==> src/rtl/axis_pkg.sv <==
// Shared stream package: arbiter FSM states and default stream widths used by
// axis_rr_arbiter and axis_out_reg.
package axis_pkg;

   localparam int DATA_SIZE_DEF = 32;
   localparam int STRB_W        = DATA_SIZE_DEF / 8;
   localparam int CNT_WIDTH_DEF = 16;

   typedef enum logic [1:0] {
      IDLE   = 2'd0,
      GRANT0 = 2'd1,
      GRANT1 = 2'd2
   } arb_state_e;

endpackage

==> src/rtl/axis_out_reg.sv <==
// One-deep registered AXI-Stream output stage; loads whenever the register is
// empty or being drained, and holds every output while the sink stalls.
module axis_out_reg
   import axis_pkg::*;
#(
   parameter int DATA_SIZE = DATA_SIZE_DEF
) (
   input  logic                   clk,
   input  logic                   rst,
   input  logic                   in_valid,
   input  logic [DATA_SIZE-1:0]   in_data,
   input  logic [DATA_SIZE/8-1:0] in_strb,
   input  logic                   in_last,
   input  logic                   out_ready,
   output logic                   out_free,
   output logic [DATA_SIZE-1:0]   out_data,
   output logic [DATA_SIZE/8-1:0] out_strb,
   output logic                   out_valid,
   output logic                   out_last
);

   logic [DATA_SIZE-1:0]   tdata_q, tdata_d;
   logic [DATA_SIZE/8-1:0] tstrb_q, tstrb_d;
   logic                   tvalid_q, tvalid_d;
   logic                   tlast_q, tlast_d;

   // in_valid must only be raised while out_free is high; the caller gates it.
   assign out_free = ~tvalid_q | out_ready;

   always_comb begin
      tdata_d  = tdata_q;
      tstrb_d  = tstrb_q;
      tvalid_d = tvalid_q;
      tlast_d  = tlast_q;
      if (out_free) begin
         tvalid_d = in_valid;
         if (in_valid) begin
            tdata_d = in_data;
            tstrb_d = in_strb;
            tlast_d = in_last;
         end
      end
   end

   always_ff @(posedge clk) begin
      if (rst) begin
         tdata_q  <= '0;
         tstrb_q  <= '0;
         tvalid_q <= 1'b0;
         tlast_q  <= 1'b0;
      end else begin
         tdata_q  <= tdata_d;
         tstrb_q  <= tstrb_d;
         tvalid_q <= tvalid_d;
         tlast_q  <= tlast_d;
      end
   end

   assign out_data  = tdata_q;
   assign out_strb  = tstrb_q;
   assign out_valid = tvalid_q;
   assign out_last  = tlast_q;

endmodule

==> src/rtl/axis_rr_arbiter.sv <==
// Packet-locked round-robin arbiter sharing m00 between s00 and s01.
// Optional per-source packet counters are enabled with AXIS_ARB_STATS_EN.
module axis_rr_arbiter
   import axis_pkg::*;
#(
   parameter int DATA_SIZE = DATA_SIZE_DEF,
   parameter int CNT_WIDTH = CNT_WIDTH_DEF
) (
   input  logic                   axis_aclk,
   input  logic                   axis_areset,
   input  logic                   arb_enable,
   input  logic [DATA_SIZE-1:0]   s00_axis_tdata,
   input  logic [DATA_SIZE/8-1:0] s00_axis_tstrb,
   input  logic                   s00_axis_tvalid,
   input  logic                   s00_axis_tlast,
   output logic                   s00_axis_tready,
   input  logic [DATA_SIZE-1:0]   s01_axis_tdata,
   input  logic [DATA_SIZE/8-1:0] s01_axis_tstrb,
   input  logic                   s01_axis_tvalid,
   input  logic                   s01_axis_tlast,
   output logic                   s01_axis_tready,
   output logic [DATA_SIZE-1:0]   m00_axis_tdata,
   output logic [DATA_SIZE/8-1:0] m00_axis_tstrb,
   output logic                   m00_axis_tvalid,
   output logic                   m00_axis_tlast,
   input  logic                   m00_axis_tready,
   output logic [1:0]             arb_grant
`ifdef AXIS_ARB_STATS_EN
   ,
   output logic [CNT_WIDTH-1:0]   pkt_cnt0,
   output logic [CNT_WIDTH-1:0]   pkt_cnt1
`endif
);

   arb_state_e             state_q, state_d;
   logic                   last_grant_q, last_grant_d;
   logic                   out_free;
   logic                   beat0, beat1, eop0, eop1;
   logic [DATA_SIZE-1:0]   sel_data;
   logic [DATA_SIZE/8-1:0] sel_strb;
   logic                   sel_last;

   // Handshake: a beat moves on an edge where tvalid && tready; tready depends
   // combinationally on m00_axis_tready so the output register streams at full rate.
   assign s00_axis_tready = (state_q == GRANT0) && out_free;
   assign s01_axis_tready = (state_q == GRANT1) && out_free;
   assign beat0 = s00_axis_tvalid && s00_axis_tready;
   assign beat1 = s01_axis_tvalid && s01_axis_tready;
   assign eop0  = beat0 && s00_axis_tlast;
   assign eop1  = beat1 && s01_axis_tlast;
   assign arb_grant = {state_q == GRANT1, state_q == GRANT0};

   always_comb begin
      sel_data = s00_axis_tdata;
      sel_strb = s00_axis_tstrb;
      sel_last = s00_axis_tlast;
      if (state_q == GRANT1) begin
         sel_data = s01_axis_tdata;
         sel_strb = s01_axis_tstrb;
         sel_last = s01_axis_tlast;
      end
   end

   // last_grant_q names the source served most recently; the other wins a tie.
   always_comb begin
      state_d      = state_q;
      last_grant_d = last_grant_q;
      case (state_q)
         IDLE: begin
            if (arb_enable) begin
               if (s00_axis_tvalid && s01_axis_tvalid) begin
                  state_d = last_grant_q ? GRANT0 : GRANT1;
               end else if (s00_axis_tvalid) begin
                  state_d = GRANT0;
               end else if (s01_axis_tvalid) begin
                  state_d = GRANT1;
               end
            end
         end
         GRANT0: begin
            if (eop0) begin
               state_d      = IDLE;
               last_grant_d = 1'b0;
            end
         end
         GRANT1: begin
            if (eop1) begin
               state_d      = IDLE;
               last_grant_d = 1'b1;
            end
         end
         default: state_d = IDLE;
      endcase
   end

   always_ff @(posedge axis_aclk) begin
      if (axis_areset) begin
         state_q      <= IDLE;
         last_grant_q <= 1'b1;
      end else begin
         state_q      <= state_d;
         last_grant_q <= last_grant_d;
      end
   end

   axis_out_reg #(
      .DATA_SIZE (DATA_SIZE)
   ) u_out_reg (
      .clk       (axis_aclk),
      .rst       (axis_areset),
      .in_valid  (beat0 | beat1),
      .in_data   (sel_data),
      .in_strb   (sel_strb),
      .in_last   (sel_last),
      .out_ready (m00_axis_tready),
      .out_free  (out_free),
      .out_data  (m00_axis_tdata),
      .out_strb  (m00_axis_tstrb),
      .out_valid (m00_axis_tvalid),
      .out_last  (m00_axis_tlast)
   );

`ifdef AXIS_ARB_STATS_EN
   logic [CNT_WIDTH-1:0] pkt_cnt0_q, pkt_cnt0_d;
   logic [CNT_WIDTH-1:0] pkt_cnt1_q, pkt_cnt1_d;

   always_comb begin
      pkt_cnt0_d = pkt_cnt0_q;
      pkt_cnt1_d = pkt_cnt1_q;
      if (eop0) pkt_cnt0_d = pkt_cnt0_q + CNT_WIDTH'(1);
      if (eop1) pkt_cnt1_d = pkt_cnt1_q + CNT_WIDTH'(1);
   end

   always_ff @(posedge axis_aclk) begin
      if (axis_areset) begin
         pkt_cnt0_q <= '0;
         pkt_cnt1_q <= '0;
      end else begin
         pkt_cnt0_q <= pkt_cnt0_d;
         pkt_cnt1_q <= pkt_cnt1_d;
      end
   end

   assign pkt_cnt0 = pkt_cnt0_q;
   assign pkt_cnt1 = pkt_cnt1_q;
`else
   // Counters are compiled out; this keeps CNT_WIDTH referenced.
   logic [CNT_WIDTH-1:0] unused_cnt_width;
   assign unused_cnt_width = '0;
`endif

endmodule

==> config.mk <==
export PLATFORM = ihp-sg13g2
export DESIGN_NAME = axis_rr_arbiter
export DESIGN_NICKNAME = d
export VERILOG_FILES = /design/src/rtl/axis_pkg.sv /design/src/rtl/axis_out_reg.sv /design/src/rtl/axis_rr_arbiter.sv
export SDC_FILE = /design/constraint.sdc
export NUM_CORES = 1
export LEC_CHECK = 0
export ABC_AREA = 1
export BUFFER_PORTS_ARGS = -buffer_cell sg13g2_buf_1
export CORE_AREA = 24 24 113 116
export DETAILED_ROUTE_END_ITERATION = 10
export DIE_AREA = 0 0 137 140
export PLACE_DENSITY = 0.86
export SETUP_SLACK_MARGIN = 0.5
export SLEW_MARGIN = 25
export SYNTH_ARGS = -nofsm -noshare
export SYNTH_HDL_FRONTEND = slang
export SYNTH_SLANG_ARGS = --single-unit
==> constraint.sdc <==
create_clock -name axis_aclk -period 2.2 [get_ports axis_aclk]
set_input_delay 0.33 -clock axis_aclk [delete_from_list [all_inputs] [get_ports axis_aclk]]
set_output_delay 0.33 -clock axis_aclk [all_outputs]
set_load 0.02 [all_outputs]
After elaboration in Yosys (flattened, before gate mapping) --
Cells that the tools add are included.
Cells by class: add/sub/neg operators 0, $mul 0, div/mod/pow operators 0, $lt $le $gt $ge 0, eq/ne operators 6, shift operators 0, mux-type cells 14, bitwise operators 3, reductions and logical operators 12
Operators by type and width (count):
- $mux 32 | 1
- $mux 2 | 7
- $logic_and 1x1->1 | 7
- $pmux 2 s3 | 1
- $mux 4 | 1
- $ne 2x1->1 const B | 2
- $ne 4x4->1 const B | 1
- $reduce_and 4->1 | 1
- $mux 1 | 3
- $reduce_and 3->1 | 1
- $eq 2x1->1 const B | 1
- $eq 2x2->1 const B | 1
- $logic_not 2->1 | 1
- $ne 2x2->1 const B | 1
- $or 1x1->1 | 2
- $pmux 1 s2 | 1
- $reduce_and 2->1 | 1
- $reduce_bool 2->1 | 1
- $not 1->1 | 1
Word-level totals: bits in registers 41, bits in latches 0, bits in writable memories 0, bits in read-only memories 0, bits of input ports 80, output and inout bits 42, word-level logic and storage cells 41, memories 0

Logic depth before layout (Yosys ltp) --
Gate-level depths: netlist of the first run.
depth in word-level cells 7, gate-level depth with buffers 9, gate-level depth less buffers 9

Modules after synthesis --
Synthesis of the first run repeated with hierarchy kept, for this count alone.
Unflattened totals: cell total of the unflattened synthesis 324, area, all modules 4751.9 µm²
By module, submodules not included:
- axis_out_reg | times used 1, cells each 244, area each 3570.7 µm², seq. area each 1861.6 µm²
- axis_rr_arbiter | times used 1, cells each 80, area each 1181.1 µm², seq. area each 147.0 µm²

Worst setup path before layout of the first run --
Ideal clock, no wire load.
kind reg2out, start point register state_q[0], end point output s01_axis_tready, data arrival time 0.727 ns, required time 1.870 ns, setup slack 1.143 ns, cell stages (with the launch flop) 6, cell sequence dfrbpq_1 -> inv_2 -> nand2_2 -> buf_2 -> buf_1 -> nor2_1
Between the ends: word-level cells in the longest chain between the ends 2
RTL lines:
- from (decl) | line axis_rr_arbiter.sv:35 | arb_state_e state_q, state_d;
- from (signal assigned) | line axis_rr_arbiter.sv:101 | state_q <= state_d;
- $eq 2x2->1 | line axis_rr_arbiter.sv:46 | assign s01_axis_tready = (state_q == GRANT1) && out_free;
- $logic_and 1x1->1 | line axis_rr_arbiter.sv:46
- to (decl) | line axis_rr_arbiter.sv:21 | output logic s01_axis_tready,
Every way passes these cells.

Worst setup path after layout of the first run --
start point register state_q[0], end point register u_out_reg.tdata_q[15] (netlist: u_out_reg.out_data[15])
Between the ends: word-level cells in the longest chain between the ends 5
RTL lines:
- $eq 2x1->1 or $eq 2x2->1 (tied branches) | line axis_rr_arbiter.sv:45, axis_rr_arbiter.sv:46, axis_rr_arbiter.sv:57
- $logic_and 1x1->1 (on tied branches) | line axis_rr_arbiter.sv:45, axis_rr_arbiter.sv:46
- $logic_and 1x1->1 (on tied branches) | line axis_rr_arbiter.sv:47, axis_rr_arbiter.sv:48
- $or 1x1->1 | line axis_rr_arbiter.sv:111 | .in_valid (beat0 | beat1),
- $reduce_and 2->1 (no line)
- to (signal assigned) | line axis_out_reg.sv:52 | tdata_q <= tdata_d;
- to (decl) | line axis_out_reg.sv:22 | logic [DATA_SIZE-1:0] tdata_q, tdata_d;
Parallel ways exist; a longest one is shown, timed or not. A chain may end at the register's enable or synchronous reset.

==> results of run 1 <==
state kept, by name, indices dropped and copies added (netlist names):
signal and count:
state_q 2, last_grant_q 1, u_out_reg.out_data 32, u_out_reg.out_strb 4, u_out_reg.out_last 1, u_out_reg.out_valid 1
cell usage after synthesis, types with 2 or more instances:
| cell type | number | area, um2 |
|---|---|---|
| o21ai_1 | 38 | 345 |
| nor2b_1 | 39 | 354 |
| buf_2 | 6 | 54.4 |
| inv_1 | 6 | 32.7 |
| nor2_1 | 4 | 29.0 |
| buf_1 | 12 | 87.1 |
| buf_8 | 3 | 70.8 |
| dfrbpq_1 | 41 | 2010 |
| nand2_2 | 3 | 32.7 |
| nand2_1 | 7 | 50.8 |
| nand3_1 | 5 | 45.4 |
| a21oi_1 | 75 | 680 |
| inv_2 | 2 | 14.5 |
| nor2_2 | 2 | 21.8 |
power by group through the flow:
stage          registers, mW  logic [mW]  clock network (mW)
2_1_floorplan           1.52       0.542                   0
3_3_place_gp            1.40       0.907                   0
3_5_place_dp            1.41       0.933                   0
4_1_cts                 1.40       0.938               0.337
5_1_grt                 1.41        1.04               0.368
6_report                1.39       0.926               0.325
cell families (layout without fill, tap and decap cells):
kind of cell,count (synthesis),count (layout),share of synthesized area
AOI/OAI and AO/OA,114,114,0.267
and+or+nand+nor,63,63,0.148
DFF,41,41,0.517
buffers and inverters,29,175,0.0668
other,1,41,0.00187
layer usage:
layer,track usage,vias up
Metal3,0.0998,21
Metal2,0.184,923
Metal4,0,0
Metal1,-,1205
Metal5,0,-
area by class of cell:
cell class / count / area share
inverter: 8 / 0.00902
timing repair buffer: 151 / 0.210
clock inverter: 7 / 0.00728
clock buffer: 9 / 0.0250
sequential: 41 / 0.384
multi-input combinational: 177 / 0.308
tie: 41 / 0.0569
final timing paths:
kind                                    endpoint  slack (ns)  depth (start not counted)
max          u_out_reg.out_data[15]$_SDFFE_PP0P_        0.87                          9
min             u_out_reg.out_valid$_SDFFE_PP0P_        0.26                          2
max reg2reg  u_out_reg.out_data[15]$_SDFFE_PP0P_        0.87                          9
min reg2reg            last_grant_q$_SDFFE_PP1P_        0.32                          2
critical path, cell delays in order, from the launching register on:
cell	delay, ns
dfrbpq_1	0.20
inv_2	0.06
nand2_2	0.08
buf_1	0.17
buf_1	0.16
buf_1	0.17
buf_1	0.16
nor2b_1	0.05
a21oi_1	0.08
a21oi_1	0.07
==> flow_summary.yaml, run 1 <==
run_status:
  status: "finished, final reports clean"
hold_path:
  worstHoldStart: "axis_areset"
  hold_class: "in -> reg"
drt:
  ant_nets: 0
  num_vias: 2149
  wirelength_mm: 9.79
  wl_metal3_mm: 3.84
  vias_per_cell: 4.95
  wl_metal2_mm: 5.84
  drc: 0
  drt_first_iter_violations: 109
  top_layer_used: "Metal4"
  drt_first_pass_iters: 4
  wl_metal4_um: 104
  wl_per_cell_um: 22.6
timing:
  setup_viol: 0
  fmaxAchievable_ghz: 0.750
  slew_headroom: 0.935
  finalHoldViolations: 0
  hold_ws_ns: 0.261
  finClkSkew_ns: 0.00626
  fin_tns_setup_ns: 0
  postLayoutSetupSlackWorst_ns: 0.866
  drv_slew: 0
  timing.final.crit_share: 0.606
  worst_slew_pin_slew_ns: 0.162
  rsz0062_at_grt: "no"
  period_needed_ns: 1.33
  drv_fanout: 0
worst_setup_path:
  required_ns: 2.30
  critPathLaunchType: "flip-flop"
  crit_start: "state_q[0]$_SDFFE_PP0P_"
  r2r_start: "state_q[0]$_SDFFE_PP0P_"
  arrival_ns: 1.43
  crit_fanout: 8
  worstSetupEndpointType: "flip-flop"
  crit_type: "reg -> reg"
cts:
  cts-root-buf: "buf_4"
  htree_levels: 3
  cts_resized: 0
  cts_setup_buffers: 0
  cts-buffers-inserted: 9
  ctsLongestPathBuffers: 2
  path_clk_slew_ns: 0.04
  ctsHoldBuffers: 0
  cts_tree: "done"
  cts.sinks: 41
  insertion_delay_ns: 0.22
layout:
  multi_input_area_um2: 1610
  stdcell_count: 434
  nets: 509
  drive_gt1_frac: 0.0415
  seq_area_um2: 2010
  mostFrequentLayoutCells: "buf_1, a21oi_1, dfrbpq_1, tiehi, nor2b_1"
  postLayoutCellArea_um2: 5230
  antenna_cells: 0
  final_common_cell: "buf_1"
  nFillCells: 403
  syn2layout_area_growth_pct: 34.6
  post-route-util: 0.678
power_and_ir_drop:
  irDropWorstVdd_uv: 5740
  power.density_nw_per_um2: 506
  p_int_mw: 1.80
  sw_frac_of_total: 0.321
  power.leakage_nw: 178
  switchingPower_mw: 0.848
  comb_power_share: 0.350
  power.share.sequential: 0.527
  p_clk_frac: 0.123
  power_mw: 2.64
die:
  dieArea_um2: 19200
  core-area_um2: 7720
  initial_core_util: 0.503
  ios: 122
  die_h_um: 140
  die_w_um: 137
  rows: 23
  taps: 0
placed_design:
  dp_cells: 418
  place_ws_ns: 0.811
  port_buffers: 121
  postPlaceCellArea_um2: 5060
  gp_congestion: 0.537
  hpwl_mm: 8.53
yosys:
  synth_ff_type: "dfrbpq_1"
  syn_area_um2: 3890
  synth-warning-count: 1
  yosysSeqAreaShare: 0.517
  synth_area_per_cell_um2: 15.7
  ys_ff_latch: 41
  synth_cells: 248
  ys_types: 19
global_route:
  grt_antenna_before_repair: 0
  track_usage: 0.0683
  grt_pass1_wl_mm: 14.6
  first_global_vias: 2248
  grt_start_max_net_pins: 9
  grt_overflow: 0
flow_run:
  maxCapViolations: 0
No activity file was read; power rests on OpenSTA's default activity.
==> run 2, diff against run 1 <==
--- a/config.mk
+++ b/config.mk
@@ -7,10 +7,10 @@
 export LEC_CHECK = 0
 export ABC_AREA = 1
 export BUFFER_PORTS_ARGS = -buffer_cell sg13g2_buf_1
-export CORE_AREA = 24 24 113 116
+export CORE_AREA = 24 24 121 124
 export DETAILED_ROUTE_END_ITERATION = 10
-export DIE_AREA = 0 0 137 140
-export PLACE_DENSITY = 0.86
+export DIE_AREA = 0 0 145 148
+export PLACE_DENSITY = 0.76
 export SETUP_SLACK_MARGIN = 0.5
 export SLEW_MARGIN = 25
 export SYNTH_ARGS = -nofsm -noshare
==> constraint.sdc (replaced) <==
create_clock -name axis_aclk -period 1.1 [get_ports axis_aclk]
set_input_delay 0.165 -clock axis_aclk [delete_from_list [all_inputs] [get_ports axis_aclk]]
set_output_delay 0.165 -clock axis_aclk [all_outputs]
set_load 0.02 [all_outputs]
==> run 2 against run 1 <==
  * Global-route usage increased by 0.70 points
  * Clock power grew 110%
  * Register-to-register slack got worse by 0.83 ns
  * Worst hold slack worse by 0.15 ns
  * Utilization up 8.7 points
  * Final cell count increased by 12%
  * Via count is 16% higher
  * Critical path type unchanged
  * First-iteration DRC count up 42%
  * Non-clock buffer count grew 54
  * Sequential power grew 110%
  * Die area grew 12%
==> flow_summary.yaml, run 2 (synthesis results as in run 1) <==
run_status:
  status: "finished, final reports clean"
hold_path:
  min_to: "u_out_reg.out_valid$_SDFFE_PP0P_"
  worstHoldStart: "axis_areset"
  hold_class: "in -> reg"
  min_path_cells: 2
die:
  die_w_um: 145
  core-area_um2: 9160
  initial_core_util: 0.424
  ios: 122
  dieArea_um2: 21500
  taps: 0
  die_h_um: 148
  rows: 25
timing:
  finalHoldViolations: 0
  worst_slew_pin_slew_ns: 0.152
  drv_fanout: 0
  slew_headroom: 0.939
  rsz0062_at_grt: "yes"
  period_needed_ns: 1.06
  fmaxAchievable_ghz: 0.940
  drv_slew: 0
  timing.final.crit_share: 0.967
  finClkSkew_ns: 0.00298
  setup_viol: 0
drt:
  wl_metal3_mm: 4.40
  num_vias: 2485
  drt_first_iter_violations: 155
  wirelength_mm: 12.6
  vias_per_cell: 5.09
  wl_metal4_um: 378
  wl_per_cell_um: 25.9
  ant_nets: 0
  drt_first_pass_iters: 4
  drc: 0
  wl_metal2_mm: 7.84
layout:
  nets: 563
  multi_input_area_um2: 1670
  antenna_cells: 0
  drive_gt1_frac: 0.299
  final_common_cell: "buf_1"
  largest_reg_flops: 32
  stdcell_count: 488
  nFillCells: 386
  seq_area_um2: 2080
  mostFrequentLayoutCells: "buf_1, a21oi_1, buf_8"
  syn2layout_area_growth_pct: 80.3
global_route:
  grt_start_max_net_pins: 9
  use_metal2: 0.220
  first_global_vias: 2397
  gr-usage-metal4: 0.00194
  grt_pass1_wl_mm: 17.5
  top_usage_layer: "Metal2"
  grt_antenna_before_repair: 0
  track_usage: 0.0753
  use_metal3: 0.0957
  grt_overflow: 0
worst_setup_path:
  timing.rr.end: "u_out_reg.out_data[17]$_SDFFE_PP0P_"
  r2r_start: "u_out_reg.out_valid$_SDFFE_PP0P_"
  crit_start: "u_out_reg.out_valid$_SDFFE_PP0P_"
  critPathMaxStageDelay_ns: 0.20
  rrSetupSlack_ns: 0.04
  crit_chain: "inv_2 > nor2_2 > nor2_2 > nand2_2 > nand2_2 > buf_8 > buf_16 > o21ai_1 > a21oi_2"
  critPathLaunchType: "flip-flop"
  reg2regPathDepth: 9
  crit_fanout: 8
  cp_slowest_cell: "dfrbpq_2"
  crit_type: "reg -> reg"
  arrival_ns: 1.17
  required_ns: 1.21
  worstSetupEndpointType: "flip-flop"
placed_design:
  hpwl_mm: 8.90
  dp_cells: 423
  port_buffers: 121
  gp_congestion: 0.541
cts:
  htree_levels: 3
  ctsLongestPathBuffers: 2
  cts-root-buf: "buf_4"
  cts_tree: "done"
  cts.sinks: 41
  insertion_delay_ns: 0.23
  cts-buffers-inserted: 9
  path_clk_slew_ns: 0.04
power_and_ir_drop:
  power.leakage_nw: 212
  irDropWorstVdd_uv: 11200
  power_mw: 7.45
  power.density_nw_per_um2: 1060
flow_run:
  maxCapViolations: 0
==> run 2: cell count changes in the layout (fill, tap and decap cells not counted), moves of 3 or more <==
| cell | before | now |
|---|---|---|
| buf_1 | 150 | 128 |
| dfrbpq_2 | 0 | 37 |
| dfrbpq_1 | 41 | 4 |
| nand2_1 | 7 | 3 |
| a21oi_1 | 75 | 69 |
| inv_1 | 13 | 10 |
| nand2_2 | 3 | 7 |
| a21oi_2 | 0 | 6 |
| buf_8 | 0 | 53 |
| buf_2 | 1 | 14 |
| buf_16 | 0 | 9 |
==> run 2: final cells by class <==
class / count / share of cell area
Timing Repair Buffer: 205 / 0.389
Sequential cell: 41 / 0.296
Multi-Input combinational cell: 177 / 0.238
Tie cell: 41 / 0.0425
Clock buffer: 9 / 0.0186
Inverter: 8 / 0.0101
Clock inverter: 7 / 0.00544
==> run 2: how the worst max path moves through the flow <==
stage                     slack, ns                             endpoint  depth (start not counted)
after floorplan                0.17   u_out_reg.out_data[0]$_SDFFE_PP0P_                          9
after global placement         0.06  u_out_reg.out_data[27]$_SDFFE_PP0P_                          8
after detailed placement       0.01  u_out_reg.out_data[17]$_SDFFE_PP0P_                          9
after CTS                       0.1   u_out_reg.out_strb[3]$_SDFFE_PP0P_                          9
after global routing          -0.04  u_out_reg.out_data[17]$_SDFFE_PP0P_                          9
final                          0.04  u_out_reg.out_data[17]$_SDFFE_PP0P_                          9
==> run 2: where the power goes <==
| group | internal (mW) | switching [mW] |
|---|---|---|
| logic | 2.20 | 1.60 |
| registers | 2.72 | 0.246 |
| clock network | 0.320 | 0.359 |
==> run 2: worst max-delay path, delay by kind of cell (launching register included) <==
kind	cells	cell delay (ns)
AND/OR/NAND/NOR	4	0.33
buffers and inverters	3	0.23
flip-flops	1	0.20
AO/OA/AOI/OAI	2	0.18
==> run 2: per-stage QoR <==
stage	util	TNS (ns)	setup slack [ns]	cell area (um2)	hold slack, ns
5_1_grt	0.765	-0.217	-0.0397	7010	0.0908
2_1_floorplan	-	0	0.169	4200	0.221
4_1_cts	0.725	0	0.0957	6640	0.0736
3_3_place_gp	0.570	0	0.0645	5220	0.312
3_5_place_dp	0.570	0	0.0133	5220	0.316
6_report	0.765	0	0.0359	7010	0.107
==> run 2: per-layer routing <==
layer   part of all wire  vias up
Metal5                 0        -
Metal4             0.030        0
Metal3              0.35       64
Metal2              0.62     1101
Metal1                 -     1320
==> run 2: what timing repair did <==
| action | CTS | global route |
|---|---|---|
| endpoints found under the setup margin | 83 | 83 |
| pin swaps | 11 | 7 |
| hold buffers | 0 | 0 |
| setup buffers | 36 | 13 |
| resized for setup | 157 | 32 |
| gates cloned | 0 | 0 |
==> run 3, diff against run 2 <==
--- a/config.mk
+++ b/config.mk
@@ -7,11 +7,14 @@
 export LEC_CHECK = 0
 export ABC_AREA = 1
 export BUFFER_PORTS_ARGS = -buffer_cell sg13g2_buf_1
-export CORE_AREA = 24 24 121 124
+export CELL_PAD_IN_SITES_DETAIL_PLACEMENT = 1
+export CELL_PAD_IN_SITES_GLOBAL_PLACEMENT = 2
+export CORE_AREA = 24 24 150 153
+export CTS_CLUSTER_DIAMETER = 200
 export DETAILED_ROUTE_END_ITERATION = 10
-export DIE_AREA = 0 0 145 148
-export PLACE_DENSITY = 0.76
-export SETUP_SLACK_MARGIN = 0.5
+export DIE_AREA = 0 0 174 177
+export PLACE_DENSITY_LB_ADDON = 0.1
+export SETUP_SLACK_MARGIN = 0.15
 export SLEW_MARGIN = 25
 export SYNTH_ARGS = -nofsm -noshare
 export SYNTH_HDL_FRONTEND = slang
==> run 3 against run 2 <==
  * Sequential share of layout area rose by 2.4 points
  * Wire length fell by 6.5%
  * Critical path depth fell by 3
  * Maximum frequency rose by 4.2%
  * Via count fell by 9.9%
  * Largest power group unchanged
==> flow_summary.yaml, run 3 (synthesis results as in run 1) <==
layout:
  final_common_cell: "buf_1"
  postLayoutCellArea_um2: 6280
  multi_input_area_um2: 1650
  syn2layout_area_growth_pct: 61.6
  nFillCells: 1156
  antenna_cells: 0
  seq_area_um2: 2010
  drive_gt1_frac: 0.154
  mostFrequentLayoutCells: "buf_1, a21oi_1, tiehi"
  nets: 542
  largest_reg_flops: 32
cts:
  cts-root-buf: "buf_4"
  path_clk_slew_ns: 0.05
  cts_tree: "done"
  cts.sinks: 41
  insertion_delay_ns: 0.23
  ctsLongestPathBuffers: 2
  htree_levels: 3
  cts-buffers-inserted: 9
  ctsHoldBuffers: 0
die:
  die_w_um: 174
  initial_core_util: 0.248
  die_h_um: 177
  taps: 0
  rows: 33
  core-area_um2: 15700
  ios: 122
  dieArea_um2: 30800
drt:
  wl_per_cell_um: 25.3
  drt_first_iter_violations: 63
  drt_first_pass_iters: 4
  wirelength_mm: 11.8
  drc: 0
  ant_nets: 0
  num_vias: 2238
  vias_per_cell: 4.79
power_and_ir_drop:
  irDropWorstVdd_uv: 13200
  power.leakage_nw: 588
  power.density_nw_per_um2: 1070
worst_setup_path:
  worstSetupEndpointType: "output pin"
  critPathMaxStageDelay_ns: 0.20
  required_ns: 0.94
  arrival_ns: 0.86
  critPathLaunchType: "flip-flop"
  cp_common_cell: "buf_8"
  cp_slowest_cell: "dfrbpq_2"
  rrSetupSlack_ns: 0.09
  crit_chain: "inv_4 > nand2_2 > buf_8 > buf_16 > nor2_2 > buf_8"
  r2r_start: "state_q[0]$_SDFFE_PP0P_"
  reg2regPathDepth: 9
  crit_fanout: 7
  crit_type: "reg -> out"
  timing.rr.end: "u_out_reg.out_data[19]$_SDFFE_PP0P_"
timing:
  slew_headroom: 0.942
  postLayoutSetupSlackWorst_ns: 0.0785
  timing.final.crit_share: 0.929
  finalHoldViolations: 0
  rsz0062_at_grt: "yes"
  worst_slew_pin_slew_ns: 0.144
  period_needed_ns: 1.02
  fmaxAchievable_ghz: 0.979
  drv_slew: 0
  setup_viol: 0
  drv_fanout: 0
  finClkSkew_ns: 0.00617
global_route:
  top_usage_layer: "Metal2"
  grt_start_max_net_pins: 9
  grt_pass1_wl_mm: 17.7
  grt_antenna_before_repair: 0
  gr-usage-metal4: 0
  use_metal2: 0.125
  first_global_vias: 2559
  track_usage: 0.0524
  use_metal3: 0.0888
  grt_overflow: 0
hold_path:
  hold_class: "in -> reg"
  min_to: "u_out_reg.out_valid$_SDFFE_PP0P_"
  min_path_cells: 2
  worstHoldStart: "axis_areset"
placed_design:
  gp_congestion: 0.537
  port_buffers: 121
  place_ws_ns: -0.0717
  postPlaceCellArea_um2: 5320
  hpwl_mm: 9.76
flow_run:
  maxCapViolations: 0
run_status:
  status: "finished, final reports clean"
## run 3: changes by cell type in the layout (fill, tap and decap cells not counted), sizes merged
cell	change
buf	-21
## run 3: worst max-delay path: cells and delay by family, from the launching register on
family | cells | cell delay, ns
buf+inv | 4 | 0.30
simple gates | 2 | 0.13
flops | 1 | 0.20
## run 3: how the worst max path moves through the flow
stage,endpoint,start,depth (start not counted)
floorplan,u_out_reg.out_data[0]$_SDFFE_PP0P_,u_out_reg.out_valid$_SDFFE_PP0P_,9
global placement,u_out_reg.out_data[5]$_SDFFE_PP0P_,state_q[0]$_SDFFE_PP0P_,8
detailed placement,u_out_reg.out_data[26]$_SDFFE_PP0P_,state_q[0]$_SDFFE_PP0P_,10
CTS,s01_axis_tready,state_q[0]$_SDFFE_PP0P_,6
global route,s01_axis_tready,state_q[0]$_SDFFE_PP0P_,6
finish,s01_axis_tready,state_q[0]$_SDFFE_PP0P_,6
## run 3: report_power, final
group,switching (mW),internal [mW]
combinational,1.52,1.72
clock,0.366,0.320
sequential,0.149,2.65
total,2.03,4.69
## run 3: final cells by class
type,instances,area share
clock buffer,9,0.0208
clock inverter,7,0.00607
inverter,8,0.00867
multi-input combinational,177,0.263
sequential,41,0.321
tie,41,0.0474
timing repair buffer,184,0.333
## run 3: repair_timing
| item | in CTS | in global routing |
|---|---|---|
| setup endpoints to repair | 41 | 44 |
| pin swaps | 14 | 7 |
| resized for setup | 61 | 21 |
| hold endpoints to repair | 0 | 0 |
| setup buffers | 10 | 4 |
| gates cloned | 0 | 0 |
## run 3: routing by layer
| layer | routed length [um] | share of wire | vias to the layer above |
|---|---|---|---|
| Metal5 | 0 | 0 | - |
| Metal4 | 23 | 0.0019 | 0 |
| Metal3 | 5350 | 0.45 | 4 |
| Metal2 | 6430 | 0.54 | 955 |
| Metal1 | - | - | 1279 |
## run 3: metrics by stage
step	util	setup TNS [ns]	power (mW)	cells	hold slack (ns)
after global placement	0.339	0	5.02	436	0.311
after CTS	0.384	0	6.51	463	0.0737
after global routing	0.400	-0.0128	7.17	467	0.0652
final	0.400	0	6.72	467	0.0792
after floorplan	-	0	4.12	288	0.221
after detailed placement	0.339	-0.251	5.06	437	0.318
